<file path="src/rtl/fare_display_scan.sv">
// fare_display_scan: scans a 5-digit BCD fare onto a multiplexed common-anode 7-segment display.
// A frame is 5 digit slots of SCAN_DIV clocks each. The fare is snapshotted once per frame, so a frame never mixes two fares.
// Optional LOCK_BLINK_EN: after the trip ends, the display blinks for BLINK_HALVES half-periods.
module fare_display_scan #(
  parameter int SCAN_DIV     = 2500,
  parameter int BLINK_HALF   = 5000,
  parameter int BLINK_HALVES = 6
) (
  input  logic        clk,
  input  logic        rst_n,
  input  logic [1:0]  state,
  input  logic [19:0] price,
  input  logic [19:0] price_locked,
  output logic [4:0]  an,
  output logic [6:0]  seg,
  output logic        dp,
  output logic        err
);

  localparam int            PW       = $clog2(SCAN_DIV);
  localparam logic [PW-1:0] PRE_LAST = PW'(SCAN_DIV - 1);

  logic [PW-1:0] pre_cnt;
  logic          tick;
  logic          idle;
  logic [2:0]    idx;
  logic [2:0]    idx_nxt;
  logic [19:0]   shadow;
  logic [19:0]   shadow_nxt;
  logic [19:0]   src;
  logic [3:0]    nib;
  logic [6:0]    seg_nxt;
  logic [4:0]    an_reg;

  function automatic logic [6:0] seg_code(input logic [3:0] v);
    logic [6:0] s;
    case (v)
      4'd0:    s = 7'b1000000;
      4'd1:    s = 7'b1111001;
      4'd2:    s = 7'b0100100;
      4'd3:    s = 7'b0110000;
      4'd4:    s = 7'b0011001;
      4'd5:    s = 7'b0010010;
      4'd6:    s = 7'b0000010;
      4'd7:    s = 7'b1111000;
      4'd8:    s = 7'b0000000;
      4'd9:    s = 7'b0010000;
      default: s = 7'b0111111;
    endcase
    return s;
  endfunction

  function automatic logic has_non_bcd(input logic [19:0] v);
    logic bad;
    bad = 1'b0;
    for (int i = 0; i < 5; i++) begin
      if (v[4*i +: 4] > 4'd9) bad = 1'b1;
    end
    return bad;
  endfunction

  // 2'b10 is an undefined code and is shown as if the taxi were idle
  assign idle = (state == 2'b00) || (state == 2'b10);
  assign src  = idle ? price_locked : price;
  assign tick = (pre_cnt == PRE_LAST);

  // Prescaler: one tick per digit slot
  always_ff @(posedge clk or negedge rst_n) begin
    if (!rst_n)    pre_cnt <= '0;
    else if (tick) pre_cnt <= '0;
    else           pre_cnt <= pre_cnt + 1'b1;
  end

  // Next slot, next snapshot and the segment pattern that slot will show
  always_comb begin
    idx_nxt    = (idx == 3'd4) ? 3'd0 : idx + 3'd1;
    shadow_nxt = (idx == 3'd4) ? src : shadow;
    case (idx_nxt)
      3'd0:    nib = shadow_nxt[3:0];
      3'd1:    nib = shadow_nxt[7:4];
      3'd2:    nib = shadow_nxt[11:8];
      3'd3:    nib = shadow_nxt[15:12];
      default: nib = shadow_nxt[19:16];
    endcase
    seg_nxt = seg_code(nib);
    // only the tens digit is blanked; the units digit always shows
    if (idx_nxt == 3'd4 && nib == 4'd0) seg_nxt = 7'h7F;
  end

  // Scan state and registered display outputs, all advancing together on tick
  always_ff @(posedge clk or negedge rst_n) begin
    if (!rst_n) begin
      idx    <= 3'd4;
      shadow <= '0;
      an_reg <= 5'b11111;
      seg    <= 7'h7F;
      dp     <= 1'b1;
      err    <= 1'b0;
    end else if (tick) begin
      idx    <= idx_nxt;
      shadow <= shadow_nxt;
      an_reg <= ~(5'b00001 << idx_nxt);
      seg    <= seg_nxt;
      dp     <= (idx_nxt != 3'd3);
      if (idx == 3'd4) err <= has_non_bcd(src);
    end
  end

`ifdef LOCK_BLINK_EN
  localparam int BW = (BLINK_HALF > 1) ? $clog2(BLINK_HALF) : 1;
  localparam int HW = (BLINK_HALVES > 1) ? $clog2(BLINK_HALVES) : 1;

  logic          prev_idle;
  logic          blink_act;
  logic [BW-1:0] blink_cnt;
  logic [HW-1:0] half_cnt;

  // Blink sequencer: restarts on every MOVE/WAIT -> IDLE edge, aborts when IDLE is left
  always_ff @(posedge clk or negedge rst_n) begin
    if (!rst_n) begin
      prev_idle <= 1'b1;
      blink_act <= 1'b0;
      blink_cnt <= '0;
      half_cnt  <= '0;
    end else begin
      prev_idle <= idle;
      if (idle && !prev_idle) begin
        blink_act <= 1'b1;
        blink_cnt <= '0;
        half_cnt  <= '0;
      end else if (!idle) begin
        blink_act <= 1'b0;
      end else if (blink_act) begin
        if (blink_cnt == BW'(BLINK_HALF - 1)) begin
          blink_cnt <= '0;
          if (half_cnt == HW'(BLINK_HALVES - 1)) blink_act <= 1'b0;
          else                                   half_cnt  <= half_cnt + 1'b1;
        end else begin
          blink_cnt <= blink_cnt + 1'b1;
        end
      end
    end
  end

  // odd halves switch all anodes off; segments keep scanning underneath
  assign an = an_reg | {5{blink_act & half_cnt[0]}};
`else
  assign an = an_reg;
`endif

endmodule

</file>
<file path="config.mk">
export PLATFORM = asap7
export DESIGN_NAME = fare_display_scan
export DESIGN_NICKNAME = d
export VERILOG_FILES = /design/src/rtl/fare_display_scan.sv
export SDC_FILE = /design/constraint.sdc
export NUM_CORES = 1
export LEC_CHECK = 0
export BUFFER_PORTS_ARGS = -buffer_cell BUFx3_ASAP7_75t_R
export CORE_UTILIZATION = 40
export CORNER = BC
export DETAILED_ROUTE_END_ITERATION = 6
export SLEW_MARGIN = 20
export SYNTH_ARGS = -nofsm -noshare
export SYNTH_HDL_FRONTEND = slang
export SYNTH_SLANG_ARGS = --single-unit
</file>
<file path="constraint.sdc">
# times in ps, capacitances in fF
create_clock -name clk -period 500 [get_ports clk]
set_clock_uncertainty 15 [all_clocks]
set_input_delay 25 -clock clk [delete_from_list [all_inputs] [get_ports clk]]
set_output_delay 25 -clock clk [all_outputs]
set_load 2 [all_outputs]
</file>
==> metrics.md, run 1 <==
| Metric | Value |
|---|---|
| Status | complete, no violations |
| Synth cell types | 33 |
| Period minus WS final | 349 ps |
| Lkg Pwr | 30.3 nW |
| Crit path capture type | flop |
| Starting Density | 41.0% |
| Max frequency | 2870 MHz |
| Hold Fails Final Rpt | 0 |
| Top Ports | 58 |
| Buffers plus inverters on the worst setup path | 0 |
| CTS buffer count | 5 |
| Die height | 12.4 um |
| M4 WL | 76 um |
| Commonest non-fill, non-tap cells in the layout | BUFx3 (56), DFFASRHQNx1 (48), TIEHIx1 (48) |
| Worst VDD drop | 1.41 mV |
| Delay-heaviest family, CP | flip-flops |
| Grt ovf | 0 |
| Post_cts resized | 0 |
| Post-Synthesis Cells | 312 |
| Tcrit/Tclk final | 69.8% |
| Wirelength, routed | 788 um |
| Largest registers | shadow: 20 flops, pre_cnt: 12 flops, seg: 7 flops |
| Most flop-heavy register | shadow |
| Max FFs per register | 20 |
| Unrepaired setup endpoints after global routing | no |
| DRC | 0 |
| Maximum Capacitance Violations | 0 |
| H-tree levels | 2 |
| Synth area leader | DFFASRHQNx1 |
| Most frequent CP cell | OA211x2 |
| Worst path slowest cell | DFFASRHQNx1 |
| Cell Area, Synth | 43.6 um2 |
| Overall Global Routing Usage | 6.39% |
| Crit path largest cell delay | 103 ps |
| Die area | 155 um2 |
| Avg WL per Cell | 1.53 um |
| Syn-to-layout area delta | 23.7% |
| Post-synthesis sequential area ratio | 41.8% |
| Top FF cell, synth | DFFASRHQNx1 |
| TritonRoute pass-1 iters | 3 |
| Setup crit start kind | flop |
| Critical path class | flop to flop |
| Routability-driven placement congestion ratio | 0.548 |
| Commonest non-fill, non-tap cell in the layout | BUFx3 |
| Sink Count | 48 |
| First-pass GRT wire length | 1300 um |
| Clock tree buffer depth | 2 |
| Min-delay worst type | input port to asynchronous set/reset pin |
| Final Total Pwr | 0.192 mW |
| Seq cells post-synth | 48 |
| Vias in the first global route | 2822 |
| Post-CTS setup buffer count | 0 |
| Setup TNS | 0 ps |
| Die width | 12.4 um |
| M3 WL | 374 um |
| P per Cell Area | 3570 nW/um2 |
| Hpwl dp | 572 um |
| Nets@finish | 481 |
| Post-synthesis average cell area | 0.140 um2 |
| Post-route ant nets | 0 |
| Rel. slew slack | 50.9% |
| Latest clock arrival within the worst-skew pair | 44 ps |
| CP Max Fanout | 24 |
| Diode count | 0 |
| Slew Limit Fails | 0 |
| Area contributors post-synth | DFFASRHQNx1 (42%), OA21x2 (8.0%), NAND2x1 (6.4%) |
| # port buffers | 56 |
| Async SR Flop Fraction | 100% |
| CTS tree | built |
| Final setup fails | 0 |
| WP data required | 514 ps |
| Synth top area share | 41.8% |
| Ratio of cells with drive above 1 in the final layout | 43.4% |
| Synthesis Warnings | 1 |
| CP Data Arrival Time | 363 ps |
| DR iter-0 viols | 73 |
| Vias per cell | 6.03 |
| CTS root buffer | BUFx2 |
| Largest net degree at the start of global routing | 42 |
| DR vias | 3098 |
| CP cell instances | XNOR2x1 > AND2x2 > OA211x2 > OR3x1 > OR5x1 > OA211x2 > AOI22x1 |
| Row cnt | 38 |
| Clock transition at the registers of the reported paths | 36 ps |
| WL M2 | 324 um |
| Core ar. | 106 um2 |
| Worst Tran Pin Value | 157 ps |
logic make-up (layout without fill, tap and decap cells):
| logic type | Yosys count | in the layout | share of synthesized area, % |
|---|---|---|---|
| buffers and inverters | 52 | 131 | 7.93 |
| XOR/XNOR | 11 | 11 | 4.08 |
| AO/OA/AOI/OAI | 93 | 93 | 23.5 |
| flip-flops | 48 | 48 | 41.8 |
| AND/OR/NAND/NOR | 107 | 107 | 22.6 |
| other | 1 | 48 | 0.100 |
cell usage after synthesis, types with 5 or more instances:
| cell | count |
|---|---|
| OA211x2 | 13 |
| AO21x1 | 26 |
| AOI22x1 | 5 |
| XNOR2x2 | 5 |
| NOR2x1 | 9 |
| BUFx2 | 12 |
| XOR2x2 | 5 |
| INVx1 | 30 |
| AND4x1 | 6 |
| NAND2x1 | 32 |
| DFFASRHQNx1 | 48 |
| AND3x1 | 10 |
| OR3x1 | 15 |
| AND2x2 | 23 |
| OAI21x1 | 6 |
| OA21x2 | 34 |
| BUFx6f | 5 |
area by class of cell:
| cell class | count | area, um2 |
|---|---|---|
| flip-flops and latches | 48 | 18.2 |
| well taps | 76 | 2.22 |
| multi-input cells | 211 | 21.9 |
| clock buffers | 5 | 0.365 |
| fillers | 594 | 52.5 |
| clock inverters | 3 | 0.277 |
| tie cells | 48 | 2.10 |
| repair buffers | 90 | 7.38 |
| inverters | 33 | 1.50 |
worst reg2reg max path: cells and delay by family (launching register included):
kind            cells  stage delay, ps
xor+xnor            1              42
simple gates        3             104
compound gates      3              71
flops               1             103
worst paths after layout:
| path | slack [ps] | from | endpoint | depth (start not counted) |
|---|---|---|---|---|
| min | 0.6 | rst_n | seg[5] | 4 |
| min reg2reg | 23 | seg[5] | seg[5] | 1 |
| max reg2reg | 151 | idx[1] | seg[2] | 7 |
| min in group clk | 2 | price[8] | shadow[8] | 4 |
| max | 151 | idx[1] | seg[2] | 7 |
| max in group asynchronous | 386 | rst_n | pre_cnt[7] | 5 |
layer usage:
metal | share of wire [%] | GRT usage (%)
M4 | 9.6 | 3.11
M6 | 0 | 0
M2 | 41 | 14.3
M3 | 47 | 12.5
M7 | 0 | 0
M5 | 1.5 | 1.47
per-stage QoR:
stage / hold slack, ps / utilization [%] / cell area (um2) / cells / worst slack [ps]
after global placement: 23.3 / 47.7 / 50.8 / 472 / 163
after detailed placement: 23.6 / 47.7 / 50.8 / 472 / 161
after global routing: 0.105 / 50.7 / 53.9 / 514 / 144
after floorplan: -15.8 / - / 45.6 / 359 / 229
after CTS: 0.588 / 50.1 / 53.3 / 506 / 154
final: 0.564 / 50.7 / 53.9 / 514 / 151
power breakdown:
part	total [mW]	internal, mW	switching [mW]
logic	0.0367	0.0209	0.0158
registers	0.0851	0.0851	0
clock network	0.0706	0.0187	0.0518
total	0.192	0.125	0.0676
repair_timing:
item / in CTS / in global routing
hold buffers: 26 / 8
endpoints found under the hold margin: 68 / 5
setup endpoints to repair: 0 / 0
(Power assumes the default switching activity.)
==> run 2: changes to the inputs <==
clock period = 360 ps   (was 500 ps; I/O delays follow)
==> metrics.md, run 2 (same netlist as run 1, synthesis figures left out) <==
| Metric | Value |
|---|---|
| First-pass GRT wire length | 1370 um |
| Top Ports | 58 |
| Vias per cell | 5.71 |
| M3 WL | 367 um |
| M4 WL | 70 um |
| H-tree levels | 2 |
| Inst Count DP | 479 |
| Commonest non-fill, non-tap cells in the layout | BUFx2 (65), BUFx3 (63), DFFASRHQNx1 (48), TIEHIx1 (48), OA21x2 (34) |
| Tcrit/Tclk final | 82.7% |
| Avg WL per Cell | 1.44 um |
| Area of all sequential standard cells | 18.2 um2 |
| Die width | 12.4 um |
| Rel. slew slack | 59.6% |
| CTS tree | built |
| Setup crit start kind | flop |
| Ratio of cells with drive above 1 in the final layout | 47.2% |
| Starting Density | 41.0% |
| Post-CTS setup buffer count | 0 |
| Grt ovf | 0 |
| Core ar. | 106 um2 |
| # hold bufs at CTS | 59 |
| CTS root buffer | BUFx2 |
| Max frequency | 3360 MHz |
| Latest clock arrival within the worst-skew pair | 42 ps |
| Die height | 12.4 um |
| Routability-driven placement congestion ratio | 0.554 |
| Min-delay worst type | input port to flop |
| CP Data Arrival Time | 310 ps |
| Clock tree buffer depth | 2 |
| Row cnt | 38 |
| Clock transition at the registers of the reported paths | 32 ps |
| Crit path capture type | flop |
| Vias in the first global route | 2948 |
| WP data required | 373 ps |
| Most flop-heavy register | shadow |
| TritonRoute pass-1 iters | 3 |
| DR vias | 3120 |
| Sink Count | 48 |
| Hold Fails Final Rpt | 0 |
| Commonest non-fill, non-tap cell in the layout | BUFx2 |
| P per Cell Area | 4690 nW/um2 |
| Footprint of the multi-input gates | 21.9 um2 |
| Diode count | 0 |
| Max FFs per register | 20 |
| Worst VDD drop | 2.76 mV |
| Period minus WS final | 298 ps |
| # port buffers | 56 |
| Hold WS | 1.54 ps |
| Worst Tran Pin Value | 129 ps |
| Status | complete, no violations |
| Largest net degree at the start of global routing | 37 |
| Post-route ant nets | 0 |
| Critical path class | flop to flop |
| Hpwl dp | 583 um |
| Wirelength, routed | 785 um |
| Overall Global Routing Usage | 6.70% |
| Nets@finish | 514 |
| Layout Cells excl Fill | 546 |
| DR iter-0 viols | 58 |
| Setup TNS | 0 ps |
| Fill count | 583 |
| Lkg Pwr | 32.2 nW |
| Die area | 155 um2 |
| Largest registers | shadow: 20 flops, pre_cnt: 12 flops, seg: 7 flops |
| Unrepaired setup endpoints after global routing | no |
| Maximum Capacitance Violations | 0 |
| WL M2 | 334 um |
| Syn-to-layout area delta | 29.2% |
| Final setup fails | 0 |
| CTS buffer count | 5 |
| Slew Limit Fails | 0 |
| Util after Layout | 52.9% |
| CP Max Fanout | 12 |
| DRC | 0 |
| Post_cts resized | 0 |
-- run 2: path summary, 6_finish.rpt --
check	cells after the start	to	slack, ps	start
max in group asynchronous	5	pre_cnt[3]	277	rst_n
min in group asynchronous	5	an[0]	15	rst_n
hold reg to reg	1	seg[5]	23	seg[5]
setup reg to reg	8	seg[1]	62	idx[1]
hold / removal	4	shadow[1]	2	price_locked[1]
setup / recovery	8	seg[1]	62	idx[1]
-- run 2: routing by layer --
metal | up-vias | part of all wire (%) | global-route usage (%)
M1 | 1317 | - | -
M2 | 1685 | 43 | 15.6
M3 | 105 | 47 | 12.7
M4 | 13 | 8.9 | 3.08
M5 | 0 | 1.5 | 1.58
M6 | 0 | 0 | 0
M7 | - | 0 | 0
-- run 2: power by group --
| part | switching (mW) | internal, mW | total, mW |
|---|---|---|---|
| sequential | 0 | 0.118 | 0.118 |
| combinational | 0.0237 | 0.0349 | 0.0586 |
| clock | 0.0649 | 0.0222 | 0.0871 |
-- run 2: critical path, stage by stage (launching register included) --
cell         delay, ps
DFFASRHQNx1         68
BUFx3               30
NAND2x1              7
OA211x2             25
OA21x2              20
OR3x1               36
OR5x1               35
OA211x2             31
AOI22x1             13
-- run 2: stage by stage --
stage	total power [mW]	area, um2	setup slack, ps
after floorplan	0.145	45.6	89.0
after global placement	0.164	51.4	69.9
after detailed placement	0.165	51.4	68.5
after CTS	0.265	56.2	63.0
after global routing	0.274	56.3	52.9
final	0.264	56.3	62.4
-- run 2: final cells by class --
cell class | count | area share (%)
Clock buffer | 5 | 0.648
Clock inverter | 2 | 0.259
Inverter | 33 | 2.67
Multi-Input combinational cell | 211 | 38.9
Sequential cell | 48 | 32.3
Tap cell | 76 | 3.94
Tie cell | 48 | 3.73
Timing Repair Buffer | 123 | 17.6
